Note: the PDK is modified. The flow below ran on IHP SG13G2 with a modified .lib file, in which the cells' delays, pin capacitances and power were randomly rescaled. The results are therefore not those of the original IHP SG13G2. The other PDK files (.lef, .gds, wire RC) are unchanged.

`config.mk`:
```
export PLATFORM = ihp-sg13g2
export DESIGN_NAME = mux8_rr_sched
export DESIGN_NICKNAME = d
export VERILOG_FILES = /design/src/rtl/mux8_rr_sched_pkg.sv /design/src/rtl/mux8_rr_sched_rr_pick8.sv /design/src/rtl/mux8_rr_sched.sv
export SDC_FILE = /design/constraint.sdc
export NUM_CORES = 1
export LEC_CHECK = 0
export BUFFER_PORTS_ARGS = -buffer_cell sg13g2_buf_1
export CORE_MARGIN = 20
export CORE_UTILIZATION = 30
export DETAILED_ROUTE_END_ITERATION = 10
export LIB_FILES = /design/modified/sg13g2_stdcell_typ_1p20V_25C.lib
export PLACE_DENSITY = 0.58
export SYNTH_ARGS = -nofsm -noshare
export SYNTH_HDL_FRONTEND = slang
export SYNTH_SLANG_ARGS = --single-unit
```
`constraint.sdc`:
```
create_clock -name clk -period 3.6 [get_ports clk]
set_input_delay 0.36 -clock clk [delete_from_list [all_inputs] [get_ports clk]]
set_output_delay 0.36 -clock clk [all_outputs]
set_load 0.01 [all_outputs]
```
`src/rtl/mux8_rr_sched_pkg.sv`:
```
`default_nettype none
// ============================================================================
// Module      : mux_sched_pkg
// Description : Shared constants, state encoding and helpers for the 8:1 mux
//               round-robin scheduler (mux8_rr_sched) and its picker
//               (rr_pick8).
//               Contents:
//                 N_REQ   - number of requesters (8)
//                 SEL_W   - mux select width (3)
//                 state_t - scheduler state encoding (IDLE / GRANT)
//                 onehot8 - 3-bit index to 8-bit one-hot conversion
// Revision    : 1.0 - initial release
// ============================================================================
package mux_sched_pkg;

  localparam int N_REQ = 8;
  localparam int SEL_W = 3;

  typedef enum logic {
    IDLE  = 1'b0,
    GRANT = 1'b1
  } state_t;

  function automatic logic [N_REQ-1:0] onehot8(input logic [SEL_W-1:0] idx);
    return {{(N_REQ-1){1'b0}}, 1'b1} << idx;
  endfunction

endpackage : mux_sched_pkg
`default_nettype wire

```
`src/rtl/mux8_rr_sched_rr_pick8.sv`:
```
`default_nettype none
// ============================================================================
// Module      : rr_pick8
// Description : Combinational rotating-priority picker over 8 requests.
//               Candidates are i_req with the i_mask bits removed.  The search
//               starts at i_ptr and walks upward modulo 8; the first candidate
//               found wins.
// Ports       : i_req   [7:0] in  - request vector
//               i_mask  [7:0] in  - requests to exclude from this pick
//               i_ptr   [2:0] in  - highest-priority index
//               o_found       out - at least one candidate exists
//               o_idx   [2:0] out - winning index (0 when none found)
// Revision    : 1.0 - initial release
// ============================================================================
module rr_pick8
  import mux_sched_pkg::*;
(
  input  logic [N_REQ-1:0] i_req,
  input  logic [N_REQ-1:0] i_mask,
  input  logic [SEL_W-1:0] i_ptr,
  output logic             o_found,
  output logic [SEL_W-1:0] o_idx
);

  logic [N_REQ-1:0] w_cand;
  logic [SEL_W-1:0] w_pos;

  assign w_cand = i_req & ~i_mask;

  // Scan from the farthest position back towards i_ptr so that the last
  // hit written is the nearest one; the 3-bit add supplies the 7->0 wrap.
  always_comb begin
    o_found = 1'b0;
    o_idx   = '0;
    w_pos   = '0;
    for (int k = N_REQ - 1; k >= 0; k--) begin
      w_pos = i_ptr + SEL_W'(k);
      if (w_cand[w_pos]) begin
        o_found = 1'b1;
        o_idx   = w_pos;
      end
    end
  end

endmodule : rr_pick8
`default_nettype wire

```
`src/rtl/mux8_rr_sched.sv`:
```
`default_nettype none
// ============================================================================
// Module      : mux8_rr_sched
// Description : Round-robin scheduler owning the select of a shared 8:1
//               single-bit mux.  One owner at a time; on release the next
//               winner is granted on the following edge with no idle bubble.
//               Optional feature macro: MUX8_SCHED_HOLD_TIMEOUT_EN
//                 defined   - owner force-released after MAX_HOLD grant cycles
//                 undefined - only i_done or a dropped request releases
// Ports       : clk           in  - rising-edge clock
//               rst_n         in  - asynchronous active-low reset
//               i_req   [7:0] in  - request vector, bit i = requester i
//               i_done        in  - owner's last cycle (used in GRANT only)
//               o_sel   [2:0] out - mux select (holds last value when idle)
//               o_gnt   [7:0] out - one-hot grant, zero when no owner
//               o_busy        out - an owner holds the mux
// Revision    : 1.0 - initial release
// ============================================================================
module mux8_rr_sched
  import mux_sched_pkg::*;
#(
  parameter int MAX_HOLD = 4
) (
  input  logic             clk,
  input  logic             rst_n,
  input  logic [N_REQ-1:0] i_req,
  input  logic             i_done,
  output logic [SEL_W-1:0] o_sel,
  output logic [N_REQ-1:0] o_gnt,
  output logic             o_busy
);

  state_t           r_state;
  logic [SEL_W-1:0] r_ptr;
  logic [SEL_W-1:0] r_sel;
  logic [N_REQ-1:0] r_gnt;
  logic             r_busy;

  logic             w_in_grant;
  logic [N_REQ-1:0] w_pick_mask;
  logic [SEL_W-1:0] w_pick_ptr;
  logic             w_timeout;
  logic             w_release;
  logic             w_found;
  logic [SEL_W-1:0] w_idx;

`ifdef MUX8_SCHED_HOLD_TIMEOUT_EN
  logic [3:0]       r_hold_cnt;

  assign w_timeout = (r_hold_cnt == 4'(MAX_HOLD));
`else
  logic [3:0]       w_unused_max_hold;

  assign w_unused_max_hold = 4'(MAX_HOLD);
  assign w_timeout         = 1'b0;
`endif

  assign w_in_grant = (r_state == GRANT);
  assign w_release  = w_in_grant & (i_done | ~i_req[r_sel] | w_timeout);

  // One picker serves both arbitration points.  In GRANT the current owner
  // is masked and the search starts just past it, which is exactly the
  // pointer value committed on release; in IDLE nothing is masked.
  assign w_pick_mask = w_in_grant ? onehot8(r_sel) : '0;
  assign w_pick_ptr  = w_in_grant ? (r_sel + SEL_W'(1)) : r_ptr;

  rr_pick8 u_pick (
    .i_req   (i_req),
    .i_mask  (w_pick_mask),
    .i_ptr   (w_pick_ptr),
    .o_found (w_found),
    .o_idx   (w_idx)
  );

  always_ff @(posedge clk or negedge rst_n) begin
    if (!rst_n) begin
      r_state    <= IDLE;
      r_ptr      <= '0;
      r_sel      <= '0;
      r_gnt      <= '0;
      r_busy     <= 1'b0;
`ifdef MUX8_SCHED_HOLD_TIMEOUT_EN
      r_hold_cnt <= '0;
`endif
    end else begin
      case (r_state)
        IDLE: begin
          if (w_found) begin
            r_state    <= GRANT;
            r_sel      <= w_idx;
            r_gnt      <= onehot8(w_idx);
            r_busy     <= 1'b1;
`ifdef MUX8_SCHED_HOLD_TIMEOUT_EN
            r_hold_cnt <= 4'd1;
`endif
          end
        end
        GRANT: begin
          if (w_release) begin
            r_ptr <= w_pick_ptr;
            if (w_found) begin
              // Back-to-back handover: busy stays high.
              r_sel      <= w_idx;
              r_gnt      <= onehot8(w_idx);
`ifdef MUX8_SCHED_HOLD_TIMEOUT_EN
              r_hold_cnt <= 4'd1;
`endif
            end else begin
              // r_sel deliberately keeps the last owner.
              r_state <= IDLE;
              r_gnt   <= '0;
              r_busy  <= 1'b0;
            end
          end
`ifdef MUX8_SCHED_HOLD_TIMEOUT_EN
          else if (r_hold_cnt != 4'hF) begin
            r_hold_cnt <= r_hold_cnt + 4'd1;
          end
`endif
        end
        default: begin
          r_state <= IDLE;
        end
      endcase
    end
  end

  assign o_sel  = r_sel;
  assign o_gnt  = r_gnt;
  assign o_busy = r_busy;

endmodule : mux8_rr_sched
`default_nettype wire

```
`ihp-sg13g2_excerpts/config.mk`:
```
# Excerpt of ihp-sg13g2/config.mk
# The design's config.mk overrides what is set with ?=.
export DONT_USE_CELLS += \
sg13g2_lgcp_1 \
sg13g2_sighold \
sg13g2_slgcp_1 \
sg13g2_dfrbp_2
export IO_PLACER_V ?= Metal2
export IO_PLACER_H ?= Metal3
export CORE_MARGIN ?= 17.5
export PLACE_DENSITY ?= 0.65
export MIN_ROUTING_LAYER    ?= Metal2
export MAX_ROUTING_LAYER    ?= Metal5
```
`ihp-sg13g2_excerpts/tech.lef`:
```
# Excerpt of ihp-sg13g2/lef/sg13g2_tech.lef
LAYER Metal1
  TYPE ROUTING ;
  DIRECTION HORIZONTAL ;
  PITCH 0.42 ;
  WIDTH 0.16 ;
END Metal1
LAYER Metal2
  TYPE ROUTING ;
  DIRECTION VERTICAL ;
  PITCH 0.48 ;
  WIDTH 0.20 ;
END Metal2
LAYER Metal3
  TYPE ROUTING ;
  DIRECTION HORIZONTAL ;
  PITCH 0.42 ;
  WIDTH 0.20 ;
END Metal3
LAYER Metal4
  TYPE ROUTING ;
  DIRECTION VERTICAL ;
  PITCH 0.48 ;
  WIDTH 0.20 ;
END Metal4
LAYER Metal5
  TYPE ROUTING ;
  DIRECTION HORIZONTAL ;
  PITCH 0.42 ;
  WIDTH 0.20 ;
END Metal5
# Excerpt of ihp-sg13g2/lef/sg13g2_stdcell.lef
SITE CoreSite
  CLASS CORE ;
  SIZE 0.48 BY 3.78 ;
END CoreSite
```
`ihp-sg13g2_excerpts/setRC.tcl`:
```
# Excerpt of ihp-sg13g2/setRC.tcl
# Resistance in kohm and capacitance in pF, per um of wire. Final timing uses extracted values instead.
set_layer_rc -layer Metal2 -resistance 2.53519E-03 -capacitance 1.69121E-04
set_layer_rc -layer Metal3 -resistance 1.54329E-03 -capacitance 1.82832E-04
set_layer_rc -layer Metal4 -resistance 6.31424E-04 -capacitance 1.66454E-04
set_layer_rc -layer Metal5 -resistance 6.84051E-04 -capacitance 8.57431E-05
set_wire_rc -signal -resistance 2.07259E-03 -capacitance 1.73072E-04
set_wire_rc -clock -resistance 2.48603E-03 -capacitance 1.44812E-04
```
`ihp-sg13g2_excerpts/modified/cells.lib`:
```
/* modified .lib (not the original values) */
/* Excerpt of the modified library that the flow read. It holds, for a selection of cell families,
   the type with the most instances after synthesis (run 1). It also covers part of the worst setup
   path after layout (run 1). Some of that path's arcs have their delay table, with only the index
   points near the path's slews and loads. Where several tables fit an arc's edges, the slowest sets
   its delay; tables that set no delay on this path are left out. Further tables are examples, with
   their first few index points only. Everything else is left out. */
/* /design/modified/sg13g2_stdcell_typ_1p20V_25C.lib (modified) */
library (sg13g2_stdcell_typ_1p20V_25C) {
  delay_model : table_lookup;
  capacitive_load_unit (1,pf);
  leakage_power_unit : "1pW";
  time_unit : "1ns";
  voltage_unit : "1V";
  nom_voltage : 1.2;
  power_lut_template (POWER_7x7ds1) {
    variable_1 : input_transition_time;
    variable_2 : total_output_net_capacitance;
  }
  lu_table_template (TIMING_DELAY_7x7ds1) {
    variable_1 : input_net_transition;
    variable_2 : total_output_net_capacitance;
  }
  power_lut_template (passive_POWER_7x1ds1) {
    variable_1 : input_transition_time;
  }
  cell (sg13g2_a21oi_1) {
    area : 9.072;
    cell_leakage_power : 155.689;
    pin (Y) {
      direction : "output";
      function : "!((A1*A2)+B1)";
    }
    pin (A1) {
      direction : "input";
      capacitance : 0.00343587;
    }
    pin (A2) {
      direction : "input";
      capacitance : 0.00347642;
    }
    pin (B1) {
      direction : "input";
      capacitance : 0.00328125;
    }
  }
  cell (sg13g2_a221oi_1) {
    area : 14.5152;
    pin (Y) {
      direction : "output";
      function : "!((A1*A2)+(B1*B2)+C1)";
      timing () {
        related_pin : "A1";
        timing_sense : negative_unate;
        timing_type : combinational;
        when : "(A2 * !B1 * !B2 * !C1)";
        cell_fall (TIMING_DELAY_7x7ds1) {
          index_1 ("0.174, 0.3294, 0.6408");
          index_2 ("0.001, 0.0234, 0.039");
          values ( \
            "0.22679, 0.471003, 0.609455", \
            "0.299047, 0.597882, 0.756193", \
            "0.401083, 0.790567, 0.986233" \
          );
        }
      }
    }
    pin (A1) {
      direction : "input";
      capacitance : 0.00338187;
    }
    pin (A2) {
      direction : "input";
      capacitance : 0.00342282;
    }
    pin (B1) {
      direction : "input";
      capacitance : 0.00333396;
    }
    pin (B2) {
      direction : "input";
      capacitance : 0.00344347;
    }
    pin (C1) {
      direction : "input";
      capacitance : 0.00325573;
    }
  }
  cell (sg13g2_and2_1) {
    area : 9.072;
    cell_leakage_power : 341.273;
    pin (X) {
      direction : "output";
      function : "(A*B)";
      timing () {
        related_pin : "A";
        timing_sense : positive_unate;
        timing_type : combinational;
        cell_rise (TIMING_DELAY_7x7ds1) {
          index_1 ("0.0186, 0.0966");
          index_2 ("0.001, 0.0234");
          values ( \
            "0.079557, 0.162098", \
            "0.118185, 0.201894" \
          );
        }
      }
    }
    pin (A) {
      direction : "input";
      capacitance : 0.00371214;
    }
    pin (B) {
      direction : "input";
      capacitance : 0.00370274;
    }
  }
  cell (sg13g2_buf_1) {
    area : 7.2576;
    cell_leakage_power : 292.34;
    pin (X) {
      direction : "output";
      function : "A";
    }
    pin (A) {
      direction : "input";
      capacitance : 0.00321401;
    }
  }
  cell (sg13g2_buf_2) {
    area : 9.072;
    pin (X) {
      direction : "output";
      function : "A";
      timing () {
        related_pin : "A";
        timing_sense : positive_unate;
        timing_type : combinational;
        cell_rise (TIMING_DELAY_7x7ds1) {
          index_1 ("0.0966, 0.174, 0.3294");
          index_2 ("0.001, 0.0468, 0.078");
          values ( \
            "0.100989, 0.177901, 0.225115", \
            "0.127152, 0.205663, 0.25295", \
            "0.165015, 0.248094, 0.294611" \
          );
        }
      }
    }
    pin (A) {
      direction : "input";
      capacitance : 0.00371935;
    }
  }
  cell (sg13g2_dfrbpq_1) {
    area : 48.9888;
    cell_leakage_power : 648.355;
    pin (Q) {
      direction : "output";
      function : "IQ";
    }
    pin (CLK) {
      direction : "input";
      capacitance : 0.00382216;
      internal_power () {
        rise_power (passive_POWER_7x1ds1) {
          index_1 ("0.0186, 0.0966");
          values ( \
            "0.0159074, 0.0153511" \
          );
        }
      }
    }
    pin (D) {
      direction : "input";
      capacitance : 0.00195908;
    }
    pin (RESET_B) {
      direction : "input";
      capacitance : 0.00701959;
    }
    ff (IQ,IQN) {
      clear : "RESET_B'";
      clocked_on : "CLK";
      next_state : "D";
    }
  }
  cell (sg13g2_dfrbpq_2) {
    area : 50.8032;
    pin (Q) {
      direction : "output";
      function : "IQ";
      timing () {
        related_pin : "CLK";
        timing_sense : non_unate;
        timing_type : rising_edge;
        cell_fall (TIMING_DELAY_7x7ds1) {
          index_1 ("0.0186, 0.0966, 0.174");
          index_2 ("0.001, 0.0468");
          values ( \
            "0.330256, 0.453755", \
            "0.404659, 0.528015", \
            "0.454782, 0.578128" \
          );
        }
      }
    }
    pin (CLK) {
      direction : "input";
      capacitance : 0.0038351;
    }
    pin (D) {
      direction : "input";
      capacitance : 0.00196413;
    }
    pin (RESET_B) {
      direction : "input";
      capacitance : 0.00708039;
    }
    ff (IQ,IQN) {
      clear : "RESET_B'";
      clocked_on : "CLK";
      next_state : "D";
    }
  }
  cell (sg13g2_inv_1) {
    area : 5.4432;
    cell_leakage_power : 93.2447;
    pin (Y) {
      direction : "output";
      function : "!(A)";
      timing () {
        related_pin : "A";
        timing_sense : negative_unate;
        timing_type : combinational;
        cell_rise (TIMING_DELAY_7x7ds1) {
          index_1 ("0.0186, 0.0966");
          index_2 ("0.001, 0.0234, 0.039");
          values ( \
            "0.0376334, 0.155361, 0.234491", \
            "0.0728951, 0.233104, 0.315386" \
          );
        }
      }
    }
    pin (A) {
      direction : "input";
      capacitance : 0.00412913;
    }
  }
  cell (sg13g2_mux2_1) {
    area : 18.144;
    cell_leakage_power : 517.312;
    pin (X) {
      direction : "output";
      function : "(!S*A0)+(S*A1)";
      timing () {
        related_pin : "A0";
        timing_sense : positive_unate;
        timing_type : combinational;
        cell_fall (TIMING_DELAY_7x7ds1) {
          index_1 ("0.0186, 0.0966, 0.174");
          index_2 ("0.001, 0.0234");
          values ( \
            "0.12051, 0.212804", \
            "0.159691, 0.253337", \
            "0.189374, 0.285832" \
          );
        }
      }
    }
    pin (A0) {
      direction : "input";
      capacitance : 0.00286397;
    }
    pin (A1) {
      direction : "input";
      capacitance : 0.00297115;
    }
    pin (S) {
      direction : "input";
      capacitance : 0.00520182;
    }
  }
  cell (sg13g2_nand2_1) {
    area : 7.2576;
    cell_leakage_power : 180.365;
    pin (Y) {
      direction : "output";
      function : "!(A*B)";
      internal_power () {
        related_pin : "B";
        rise_power (POWER_7x7ds1) {
          index_1 ("0.0186, 0.0966");
          index_2 ("0.001, 0.0234");
          values ( \
            "0.00274295, 0.00295042", \
            "0.00252844, 0.002759" \
          );
        }
      }
    }
    pin (A) {
      direction : "input";
      capacitance : 0.00285707;
    }
    pin (B) {
      direction : "input";
      capacitance : 0.00294834;
    }
  }
  cell (sg13g2_nand3_1) {
    area : 9.072;
    pin (Y) {
      direction : "output";
      function : "!(A*B*C)";
      timing () {
        related_pin : "A";
        timing_sense : negative_unate;
        timing_type : combinational;
        cell_rise (TIMING_DELAY_7x7ds1) {
          index_1 ("0.174, 0.3294, 0.6408");
          index_2 ("0.001, 0.0234, 0.039");
          values ( \
            "0.0781344, 0.213149, 0.276858", \
            "0.0978796, 0.281271, 0.361226", \
            "0.120028, 0.379831, 0.487585" \
          );
        }
      }
    }
    pin (A) {
      direction : "input";
      capacitance : 0.00285097;
    }
    pin (B) {
      direction : "input";
      capacitance : 0.0029794;
    }
    pin (C) {
      direction : "input";
      capacitance : 0.00294938;
    }
  }
  cell (sg13g2_nor2_1) {
    area : 7.2576;
    cell_leakage_power : 108.63;
    pin (Y) {
      direction : "output";
      function : "!(A+B)";
    }
    pin (A) {
      direction : "input";
      capacitance : 0.00425695;
    }
    pin (B) {
      direction : "input";
      capacitance : 0.00408668;
    }
  }
  cell (sg13g2_nor3_2) {
    area : 16.3296;
    pin (Y) {
      direction : "output";
      function : "!(A+B+C)";
      timing () {
        related_pin : "C";
        timing_sense : negative_unate;
        timing_type : combinational;
        cell_rise (TIMING_DELAY_7x7ds1) {
          index_1 ("0.0186, 0.0966");
          index_2 ("0.001, 0.0468");
          values ( \
            "0.0634281, 0.347331", \
            "0.0952525, 0.387489" \
          );
        }
      }
    }
    pin (A) {
      direction : "input";
      capacitance : 0.00806357;
    }
    pin (B) {
      direction : "input";
      capacitance : 0.00805252;
    }
    pin (C) {
      direction : "input";
      capacitance : 0.00780059;
    }
  }
  cell (sg13g2_o21ai_1) {
    area : 9.072;
    cell_leakage_power : 162.099;
    pin (Y) {
      direction : "output";
      function : "!((A1+A2)*B1)";
      timing () {
        related_pin : "A1";
        timing_sense : negative_unate;
        timing_type : combinational;
        cell_rise (TIMING_DELAY_7x7ds1) {
          index_1 ("0.0186, 0.0966");
          index_2 ("0.001, 0.0234, 0.039");
          values ( \
            "0.0775361, 0.259407, 0.383941", \
            "0.110604, 0.296997, 0.42186" \
          );
        }
      }
      internal_power () {
        related_pin : "B1";
        rise_power (POWER_7x7ds1) {
          index_1 ("0.0186, 0.0966, 0.174");
          index_2 ("0.001, 0.0234, 0.039");
          values ( \
            "0.00217494, 0.00283448, 0.00282469", \
            "0.00197797, 0.00253137, 0.00258141", \
            "0.0021684, 0.00234559, 0.00252071" \
          );
        }
      }
    }
    pin (A1) {
      direction : "input";
      capacitance : 0.00428187;
    }
    pin (A2) {
      direction : "input";
      capacitance : 0.00424256;
    }
    pin (B1) {
      direction : "input";
      capacitance : 0.00407623;
    }
  }
  cell (sg13g2_or2_1) {
    area : 9.072;
    cell_leakage_power : 145.917;
    pin (X) {
      direction : "output";
      function : "(A+B)";
      timing () {
        related_pin : "A";
        timing_sense : positive_unate;
        timing_type : combinational;
        cell_rise (TIMING_DELAY_7x7ds1) {
          index_1 ("0.0186, 0.0966");
          index_2 ("0.001, 0.0234");
          values ( \
            "0.116115, 0.252022", \
            "0.192673, 0.329658" \
          );
        }
      }
    }
    pin (A) {
      direction : "input";
      capacitance : 0.00348094;
    }
    pin (B) {
      direction : "input";
      capacitance : 0.00323894;
    }
  }
  cell (sg13g2_xnor2_1) {
    area : 14.5152;
    cell_leakage_power : 420.697;
    pin (Y) {
      direction : "output";
      function : "!(A^B)";
      timing () {
        related_pin : "A";
        timing_sense : positive_unate;
        timing_type : combinational;
        when : "B";
        cell_fall (TIMING_DELAY_7x7ds1) {
          index_1 ("0.0966, 0.174");
          index_2 ("0.001, 0.0234");
          values ( \
            "0.162236, 0.309615", \
            "0.197864, 0.34597" \
          );
        }
      }
    }
    pin (A) {
      direction : "input";
      capacitance : 0.00809538;
    }
    pin (B) {
      direction : "input";
      capacitance : 0.00732717;
    }
  }
}
```
# results with the modified .lib
; After elaboration in Yosys (flattened, before gate mapping)
; Cells that the tools add are included.
[word_totals]
register_bits = 16
inputBits = 11
output_inout_bits = 12
wordCells = 86
[classes]
n_addsub = 8
n_lt_le_gt_ge = 9
n_eq_ne = 3
shift = 2
mux = 50
n_bitwise = 6
reduce_logical = 3
[ops]
columns = op, n
row1 = "< comparator 3 x 4 -> 1 bit, second input constant", 9
row2 = two-way mux 3 bit, 11
row3 = two-way mux 8 bit, 4
row4 = binary-select mux 1 bit (select 3 bit), 9
row5 = two-way mux 1 bit, 22
row6 = case mux 8 bit (2 select lines), 1
row7 = "<< shifter 1 x 3 -> 8 bit, first input constant", 2
row8 = "adder 3 bit, second input constant", 4
row9 = AND 8 bit, 1
row10 = NOT 8 bit, 1
row11 = "adder 3 x 1 -> 3 bit, second input constant", 2
row12 = "adder 3 x 2 -> 3 bit, second input constant", 2
row13 = case mux 3 bit (2 select lines), 1
row14 = "inequality test 2 x 1 -> 1 bit, second input constant", 2
row15 = case mux 1 bit (2 select lines), 2
row16 = AND reduction 2 bit, 2
row17 = AND reduction 3 bit, 1
row18 = "inequality test 2 bit, second input constant", 1
row19 = NOT 1 bit, 2
row20 = AND 1 bit, 1
row21 = bitwise OR 1 bit, 1

; Longest topological paths before layout
; Gate-level depths: netlist (run 1).
[depth]
ltp_word = 18
ltp_mapped = 14
ltp_nobuf = 11

; Cells and area by module
; A second synthesis (run 1) with hierarchy kept.
[unflattened]
hier_cells = 266
hier_area_um2 = 3584.8
[by_module_without_submodules]
columns = module, n_inst, cells_per_inst, area_each_um2, seq_area_each_um2
row1 = rr_pick8, 1, 151, 1834.1, 0.0
row2 = mux8_rr_sched, 1, 115, 1750.6, 783.8

; Least setup slack after synthesis (run 1)
; Ideal clock, no wire load.
[synth_timing]
path_type = reg2reg
startpoint = reg r_sel[1], in the netlist o_sel[1]
endpoint = reg r_gnt[0], in the netlist o_gnt[0]
setup_ns = 0.258
arrival_ns = 3.715
required_ns = 3.342
setup_slack_ns = -0.373
stages_incl_launch_ff = 14
path_buffers = 3
period_less_slack_ns = 3.973
path_cell_list = dfrbpq_1 buf_8 xnor2_1 a21o_1 buf_4 nand4_1 a21oi_1 or4_1 buf_4 a21o_2 o21ai_1 a221oi_1 nor3_1 a21o_1
[synth_between]
elab_chain_len = 18
elab_cells_between_ends = 58
classes_between = add/sub (8) / eq/ne (2) / shift (2) / mux (40) / bitwise (5) / reduce/logical (1)
[synth_lines]
columns = element, line
row1 = from (decl), mux8_rr_sched.sv:35  ; logic [SEL_W-1:0] r_sel;
row2 = from (signal assigned), mux8_rr_sched.sv:90  ; r_sel <= w_idx;
row3 = from (signal assigned), mux8_rr_sched.sv:103  ; r_sel <= w_idx;
row4 = "parallel branches: the longest is 18 deep, another holds adder 3 x 1 -> 3 bit", n/a
row5 = to (signal assigned), mux8_rr_sched.sv:91  ; r_gnt <= onehot8(w_idx);
row6 = to (signal assigned), mux8_rr_sched.sv:104  ; r_gnt <= onehot8(w_idx);
row7 = to (decl), mux8_rr_sched.sv:36  ; logic [N_REQ-1:0] r_gnt;
; Parallel ways; which one is timed is not known. The select of a mux whose other input is x is not followed.
; A chain may end at the register's enable or synchronous reset.

; Worst setup path after layout (run 1)
[layout_timing]
startpoint = reg r_sel[0], in the netlist o_sel[0]
endpoint = reg r_gnt[0], in the netlist o_gnt[0]
; The elaborated chain is that of the path after synthesis.

; The excerpt's cells in the synthesized netlist (run 1)
[synth_cells_by_type]
columns = cell_type, n, area_um2
row1 = nand2_1, 33, 239.5
row2 = o21ai_1, 24, 217.7
row3 = a21oi_1, 21, 190.5
row4 = nand3_1, 19, 172.4
row5 = nor2_1, 17, 123.4
row6 = dfrbpq_1, 16, 783.8
row7 = and2_1, 16, 145.2
row8 = a221oi_1, 14, 203.2
row9 = mux2_1, 9, 163.3
row10 = inv_1, 9, 49.0
row11 = or2_1, 7, 63.5
row12 = buf_1, 6, 43.5
row13 = buf_2, 4, 36.3
row14 = xnor2_1, 3, 43.5
row15 = nor3_2, 1, 16.3
row16 = other types (21), 87, 1168.3
row17 = total, 286, 3659.5

; Slew, load and delay along the final worst setup path (run 1)
; With extracted wires. A load is pins plus wire; the timer also models wire resistance, so a delay can differ from the table's value at that load.
[layout_launch]
path_type = reg2reg
launch_clock_arrival_ns = 0.2113
[layout_path_arcs]
columns = cell_type, arc, edge_in_out, wire_delay_in_ns, input_slew_ns, fanout, load_cap_pF, cell_delay_ns, t_out_ns
row1 = dfrbpq_2, CLK to Q, rise to fall, 0.0000, 0.0466, 2, 0.0253, 0.4223, 0.6336
row2 = xnor2_1, A to Y, fall to fall, 0.0002, 0.1012, 2, 0.0091, 0.2177, 0.8515
row3 = buf_2, A to X, fall to fall, 0.0001, 0.1193, 5, 0.0296, 0.1551, 1.0067
row4 = buf_1, A to X, fall to fall, 0.0006, 0.0640, 4, 0.0205, 0.1302, 1.1375
row5 = a221oi_1, B2 to Y, fall to rise, 0.0003, 0.0779, 1, 0.0070, 0.3712, 1.5090
row6 = buf_1, A to X, rise to rise, 0.0001, 0.3117, 2, 0.0143, 0.1843, 1.6933
row7 = a21oi_2, B1 to Y, rise to fall, 0.0002, 0.0777, 1, 0.0081, 0.0939, 1.7874
row8 = buf_1, A to X, fall to fall, 0.0001, 0.1902, 2, 0.0082, 0.1372, 1.9247
row9 = mux2_1, A1 to X, fall to fall, 0.0000, 0.0424, 2, 0.0137, 0.1850, 2.1098
row10 = mux2_1, A0 to X, fall to fall, 0.0002, 0.0813, 2, 0.0106, 0.1918, 2.3018
row11 = a221oi_1, B2 to Y, fall to rise, 0.0001, 0.0697, 1, 0.0089, 0.4000, 2.7020
row12 = a221oi_1, A1 to Y, rise to fall, 0.0001, 0.3553, 1, 0.0054, 0.3674, 3.0695
row13 = nand3_1, A to Y, fall to rise, 0.0001, 0.2805, 2, 0.0118, 0.1726, 3.2422
row14 = buf_2, A to X, rise to rise, 0.0002, 0.1379, 2, 0.0099, 0.1300, 3.3724
row15 = nand2b_1, B to Y, rise to fall, 0.0001, 0.0389, 1, 0.0096, 0.1045, 3.4770
row16 = nor3_2, C to Y, fall to rise, 0.0001, 0.0883, 1, 0.0056, 0.1214, 3.5985
row17 = a21o_1, B1 to X, rise to rise, 0.0001, 0.1107, 1, 0.0028, 0.1956, 3.7942
[layout_path_end]
arrival_ns = 3.7942
required_ns = 3.5703
setup_slack_ns = -0.2239

# results with the modified .lib
==> reports/metrics.cfg, run 1 <==
[outcome]
violations=negative setup slack
status=complete, but fails checks

[global_route]
antenna_found_initial=0
grt_use_total=0.0626
grt_first_pass_wirelength_mm=16.3
grt_pass1_vias=2694
overflow=0
grt_max_degree=9

[floorplan]
num_rows=28
start_util=0.315
fp.dieW_um=150
core_mm2=0.0116
io_pins=23
taps=0
die_y_um=150
dieArea_mm2=0.0226

[layout]
fillers=777
antenna_cells=0
fin_cells=453
multi_input_comb_area_mm2=0.00274
ff_latch_area_um2=793
area_delta_synth_final_pct=37.8
drive_gt1_frac=0.141
finalNetCount=463

[critical_path]
path_class=flop to flop
critical_path.max_fanout=5
startpoint_type=flop
critPathArrivalTime_ps=3790
crit_required_ps=3570
worst_setup_path_end_kind=flop

[yosys]
synth_nets=297
synth_cells=286
yosysMostFrequentCell=nand2_1
post-synth-top-area-fraction=0.214
netlist_area_mm2=0.00366
synth_area_leaders=dfrbpq_1 21%, nand2_1 6.5%, o21ai_1 5.9%
ys_warn_count=1
yosys.area.top_type=dfrbpq_1
synth_cell_types=36
synth_ff_type=dfrbpq_1
ys_seq_area_frac=0.214
synthTopCellsByCount=33 x nand2_1, 24 x o21ai_1, 21 x a21oi_1, 19 x nand3_1, 17 x nor2_1
postSynthAreaPerCell_um2=12.8
synth_seq_cells=16

[clock_network]
clk_pin_slew_ps=50
clock-sinks=16
cts_tree=done
hold_buffers=0
numCtsBuffers=5
clk_latency_ps=210
htreeDepth=2
clockBufferDepth=2
cts-root-buf=buf_4

[flow_run]
drv_cap=0

[sta]
maxSlewViolCount=0
setup_ws_ps=-224
setup_viol=10
report.final.hold_viol_count=0
rsz0062_at_grt=true
post-route-period-util=1.06
drv_fanout=0
post-route-min-period_ps=3820
clock_skew_ps=4.12
hold_slack_ps=547
max_freq_mhz=262
max_slew_margin=0.816
tightest_slew_ps=460

[detailed_routing]
vias_per_cell=6.13
drtAntennaViolNets=0
totalWireLength_mm=10.7
drtIter0Drc=230
drt-metal2-wl_mm=5.45
routedWlPerCell_um=23.5
wl_metal4_um=602
dr_wl_metal3_mm=4.59
first_pass_iters=4
drc=0
dr_total_vias=2775

[place]
placed_cells=400
dp_hpwl_mm=8.30
globalplace.congestion=0.509
numPortBuffers=22

[worst_hold_path]
worstHoldPathType=flop to flop

-- final timing paths --
path	start	end	slack, ps	cells after the start
worst max-delay path	o_sel[0]	o_gnt[0]	-220	16
worst min-delay path	o_gnt[2]	o_gnt[2]	550	2
worst max register to register	o_sel[0]	o_gnt[0]	-220	16
worst min register to register	o_gnt[2]	o_gnt[2]	550	2
max in group asynchronous	rst_n	r_ptr[0]	2690	2
min in group asynchronous	rst_n	o_gnt[6]	840	2
-- cell usage in the layout, fill, tap and decap left out, types with 3 or more instances in the layout --
cell type / instances
a22oi_1: 5
nor3_2: 5
o21ai_1: 24
buf_4: 7
xnor2_1: 3
nand3_1: 19
a21oi_1: 14
nand2b_1: 8
or2_1: 7
nor2_1: 16
nand2_2: 4
nor2b_1: 8
nand2_1: 30
and3_1: 6
nand3b_1: 6
a221oi_1: 14
nand4_1: 10
mux4_1: 5
buf_2: 25
inv_1: 8
a21o_1: 13
buf_1: 149
mux2_1: 9
a21oi_2: 8
and2_1: 16
dfrbpq_2: 5
dfrbpq_1: 11
-- metrics by stage --
step	setup slack (ps)	util	setup TNS (ps)	cell area, um^2
finish	-224	0.434	-1740	5040
detailed placement	-254	0.386	-1760	4490
CTS	-148	0.415	-1000	4820
global route	-517	0.434	-4750	5040
global placement	-52.2	0.386	-224	4490
floorplan	-239	-	-1910	3680
-- layout make-up --
cell class | instances | area share
inverter | 9 | 0.0108
sequential | 16 | 0.157
clock buffer | 8 | 0.0187
timing repair buffer | 175 | 0.270
multi-input combinational | 245 | 0.543
-- sequential cells by signal (all words and copies together) (netlist names) --
name,flops
r_state,1
o_sel,3
o_gnt,8
o_busy,1
r_ptr,3
-- timing repair --
action | CTS | global route
resized for setup | 14 | 16
setup buffers | 26 | 25
endpoints found under the setup margin | 10 | 13
pin swaps | 19 | 21
-- routing by layer --
metal / part of all wire / track usage / vias up
Metal2: 0.51 / 0.157 / 1276
Metal3: 0.43 / 0.0985 / 100
Metal5: 0 / 0 / -
Metal1: - / - / 1399
Metal4: 0.057 / 0.00145 / 0
-- logic make-up after synthesis --
logic type      after synthesis  synth area share
compound gates               80             0.239
xor+xnor                      4            0.0159
buf+inv                      25            0.0640
flops                        16             0.214
mux                          15             0.102
simple gates                146             0.365
-- critical path: stages (launching register included) --
cell and delay, ps:
dfrbpq_2 420, xnor2_1 220, buf_2 160, buf_1 130, a221oi_1 370, buf_1 180
a21oi_2 90, buf_1 140, mux2_1 190, mux2_1 190, a221oi_1 400, a221oi_1 370
nand3_1 170, buf_2 130, nand2b_1 100, nor3_2 120, a21o_1 200
Power of run 1 is left out: the tool's default activity adds up to more than one toggle a clock period on the data nets, which glitch-free logic cannot reach.
==> run 2: changes to the inputs <==
--- a/config.mk
+++ b/config.mk
@@ -10,7 +10,7 @@
 export CORE_UTILIZATION = 30
 export DETAILED_ROUTE_END_ITERATION = 10
 export LIB_FILES = /design/modified/sg13g2_stdcell_typ_1p20V_25C.lib
-export PLACE_DENSITY = 0.58
+export PLACE_DENSITY = 0.56
 export SYNTH_ARGS = -nofsm -noshare
 export SYNTH_HDL_FRONTEND = slang
 export SYNTH_SLANG_ARGS = --single-unit
==> constraint.sdc (replaced) <==
create_clock -name clk -period 4.3 [get_ports clk]
set_input_delay 0.43 -clock clk [delete_from_list [all_inputs] [get_ports clk]]
set_output_delay 0.43 -clock clk [all_outputs]
set_load 0.02 [all_outputs]
# results with the modified .lib
==> run 2 against run 1 <==
The run now ends clean. First-iteration DRC count increased by 10%. Critical endpoint is now o_gnt[1]. Register-to-register slack improved by 450 ps. Cell count decreased by 22%. Fmax decreased by 6.1%. Global-route usage decreased by 0.76 points. Via count decreased by 11%. Sequential cell count unchanged. Largest cell class unchanged. Sequential share of layout area increased by 3.0 points. Die area unchanged.
==> reports/metrics.cfg, run 2 (synthesis results as in run 1) <==
[outcome]
status=finished, final reports clean  ; was complete, but fails checks

[sta]
setup_viol=0  ; was 10
report.final.hold_viol_count=0  ; unchanged
drv_fanout=0  ; unchanged
post-route-min-period_ps=4070  ; was 3820 ps
tightest_slew_ps=630  ; was 460 ps
finalSetupTns_ps=0  ; was -1740 ps
clock_skew_ps=3.61  ; was 4.12 ps
max_freq_mhz=245  ; was 262 MHz
post-route-period-util=0.947  ; was 1.06
maxSlewViolCount=0  ; unchanged
setup_ws_ps=226  ; was -224 ps
max_slew_margin=0.749  ; was 0.816

[critical_path]
path_class=flop to flop  ; unchanged
startpoint_type=flop  ; unchanged
slowest_delay_ps=450  ; was 420 ps
path_common_cell=a221oi_1
slowest_stage=a221oi_1  ; was dfrbpq_2
rr_endpoint=o_gnt[1]  ; was o_gnt[0]
critical_path.max_fanout=8  ; was 5
critPathArrivalTime_ps=4010  ; was 3790 ps
crit_chain=buf_2 > buf_1 > buf_1 > nand3b_1 > a221oi_1 > or2_1 > mux2_1 > a221oi_1 > a221oi_1 > nand3_1 > buf_2 > nor2_1 > nand2b_1 > o21ai_1  ; was xnor2_1 > buf_2 > buf_1 > a221oi_1 > buf_1 > a21oi_2 > buf_1 > mux2_1 > mux2_1 > a221oi_1 > a221oi_1 > nand3_1 > buf_2 > nand2b_1 > nor3_2 > a21o_1
r2r_start=r_state  ; was o_sel[0]
worst_setup_path_end_kind=flop  ; unchanged
ff2ff_path_depth=14  ; was 16
crit_required_ps=4240  ; was 3570 ps
rrSetupSlack_ps=230  ; was -220 ps

[clock_network]
clk_latency_ps=210  ; about the same
cts_tree=done  ; unchanged
numCtsBuffers=5  ; unchanged
clk_pin_slew_ps=40  ; was 50 ps
clock-sinks=16  ; unchanged
cts-root-buf=buf_4  ; unchanged
clockBufferDepth=2  ; unchanged
htreeDepth=2  ; unchanged

[layout]
finalNetCount=368  ; was 463
largest_reg_flops=8  ; unchanged
final_common_cell=buf_1  ; unchanged
fillers=800  ; was 777
multi_input_comb_area_mm2=0.00269  ; was 0.00274 mm^2
area_delta_synth_final_pct=14.5  ; was 37.8%
drive_gt1_frac=0.0901  ; was 0.141
final_cell_mix=72 x buf_1, 32 x nand2_1, 24 x o21ai_1  ; was 149 x buf_1, 30 x nand2_1, 25 x buf_2
antenna_cells=0  ; unchanged
ff_latch_area_um2=784  ; was 793 um^2
final_util=0.360  ; was 0.434

[worst_hold_path]
worstHoldPathType=flop to flop  ; unchanged
hold_start=o_gnt[2]  ; unchanged
holdPathStages=2  ; unchanged
whs_endpoint=o_gnt[2]  ; unchanged

[place]
dp_slack_ps=84.8  ; was -254 ps
numPortBuffers=22  ; unchanged
globalplace.congestion=0.490  ; was 0.509
dp_hpwl_mm=7.24  ; was 8.30 mm

[floorplan]
io_pins=23  ; unchanged
dieArea_mm2=0.0226  ; unchanged
num_rows=28  ; unchanged
taps=0  ; unchanged
start_util=0.315  ; unchanged
die_y_um=150  ; unchanged
core_mm2=0.0116  ; unchanged
fp.dieW_um=150  ; unchanged

[global_route]
overflow=0  ; unchanged
grt_pass1_vias=2389  ; was 2,694
grt_first_pass_wirelength_mm=14.4  ; was 16.3 mm
antenna_found_initial=0  ; unchanged
grt_max_degree=9  ; unchanged
grt_use_total=0.0550  ; was 0.0626

[flow_run]
drv_cap=0  ; unchanged

[detailed_routing]
totalWireLength_mm=9.29  ; was 10.7 mm
drtIter0Drc=253  ; was 230
drtAntennaViolNets=0  ; unchanged
dr_total_vias=2472  ; was 2,775
wl_metal4_um=608  ; was 602 um
drc=0  ; unchanged
vias_per_cell=6.96  ; was 6.13
first_pass_iters=4  ; unchanged
dr_wl_metal3_mm=3.88  ; was 4.59 mm
drt-metal2-wl_mm=4.80  ; was 5.45 mm
routedWlPerCell_um=26.2  ; was 23.5 um

run 2: cell types whose count changed in the layout (fill, tap and decap cells not counted), sizes merged:
cell	before	now
buf	183	85
run 2: repair_timing:
action / 4_1_cts / 5_1_grt
resized for setup: 0 / 15
hold buffers: 0 / 0
setup buffers: 0 / 16
setup endpoints to repair: 0 / 11
run 2: through the flow:
| step | cell area (um^2) | instances | hold slack (ps) |
|---|---|---|---|
| CTS | 4020 | 339 | 559 |
| floorplan | 3660 | 286 | 616 |
| global route | 4190 | 355 | 584 |
| detailed placement | 3940 | 334 | 530 |
| global placement | 3940 | 334 | 525 |
| finish | 4190 | 355 | 550 |
run 2: how the worst max path moves through the flow:
| stage | start | end | slack [ps] | depth (start not counted) |
|---|---|---|---|---|
| CTS | r_state | o_gnt[3] | 30 | 12 |
| detailed placement | r_state | o_gnt[5] | 80 | 12 |
| global placement | r_state | o_gnt[3] | 50 | 12 |
| global route | o_sel[1] | o_gnt[5] | -10 | 15 |
| finish | r_state | o_gnt[1] | 230 | 14 |
| floorplan | o_sel[1] | o_gnt[0] | 250 | 13 |
run 2: metal layers:
layer,track usage,part of all wire
Metal2,0.138,0.52
Metal5,0,0
Metal3,0.0866,0.42
Metal4,0.00103,0.065
run 2: area by class of cell:
type | count | area share
Timing Repair Buffer | 80 | 0.142
Clock buffer | 5 | 0.0173
Sequential cell | 16 | 0.187
Inverter | 9 | 0.0117
Multi-Input combinational cell | 245 | 0.642
run 2: worst max-delay path: cells and delay by family (launching register included):
kind / cells / cell delay [ps]
DFF: 1 / 430
buffers and inverters: 4 / 720
and+or+nand+nor: 5 / 1130
AOI/OAI and AO/OA: 4 / 1240
muxes: 1 / 260
Power of run 2 is left out for the same reason.
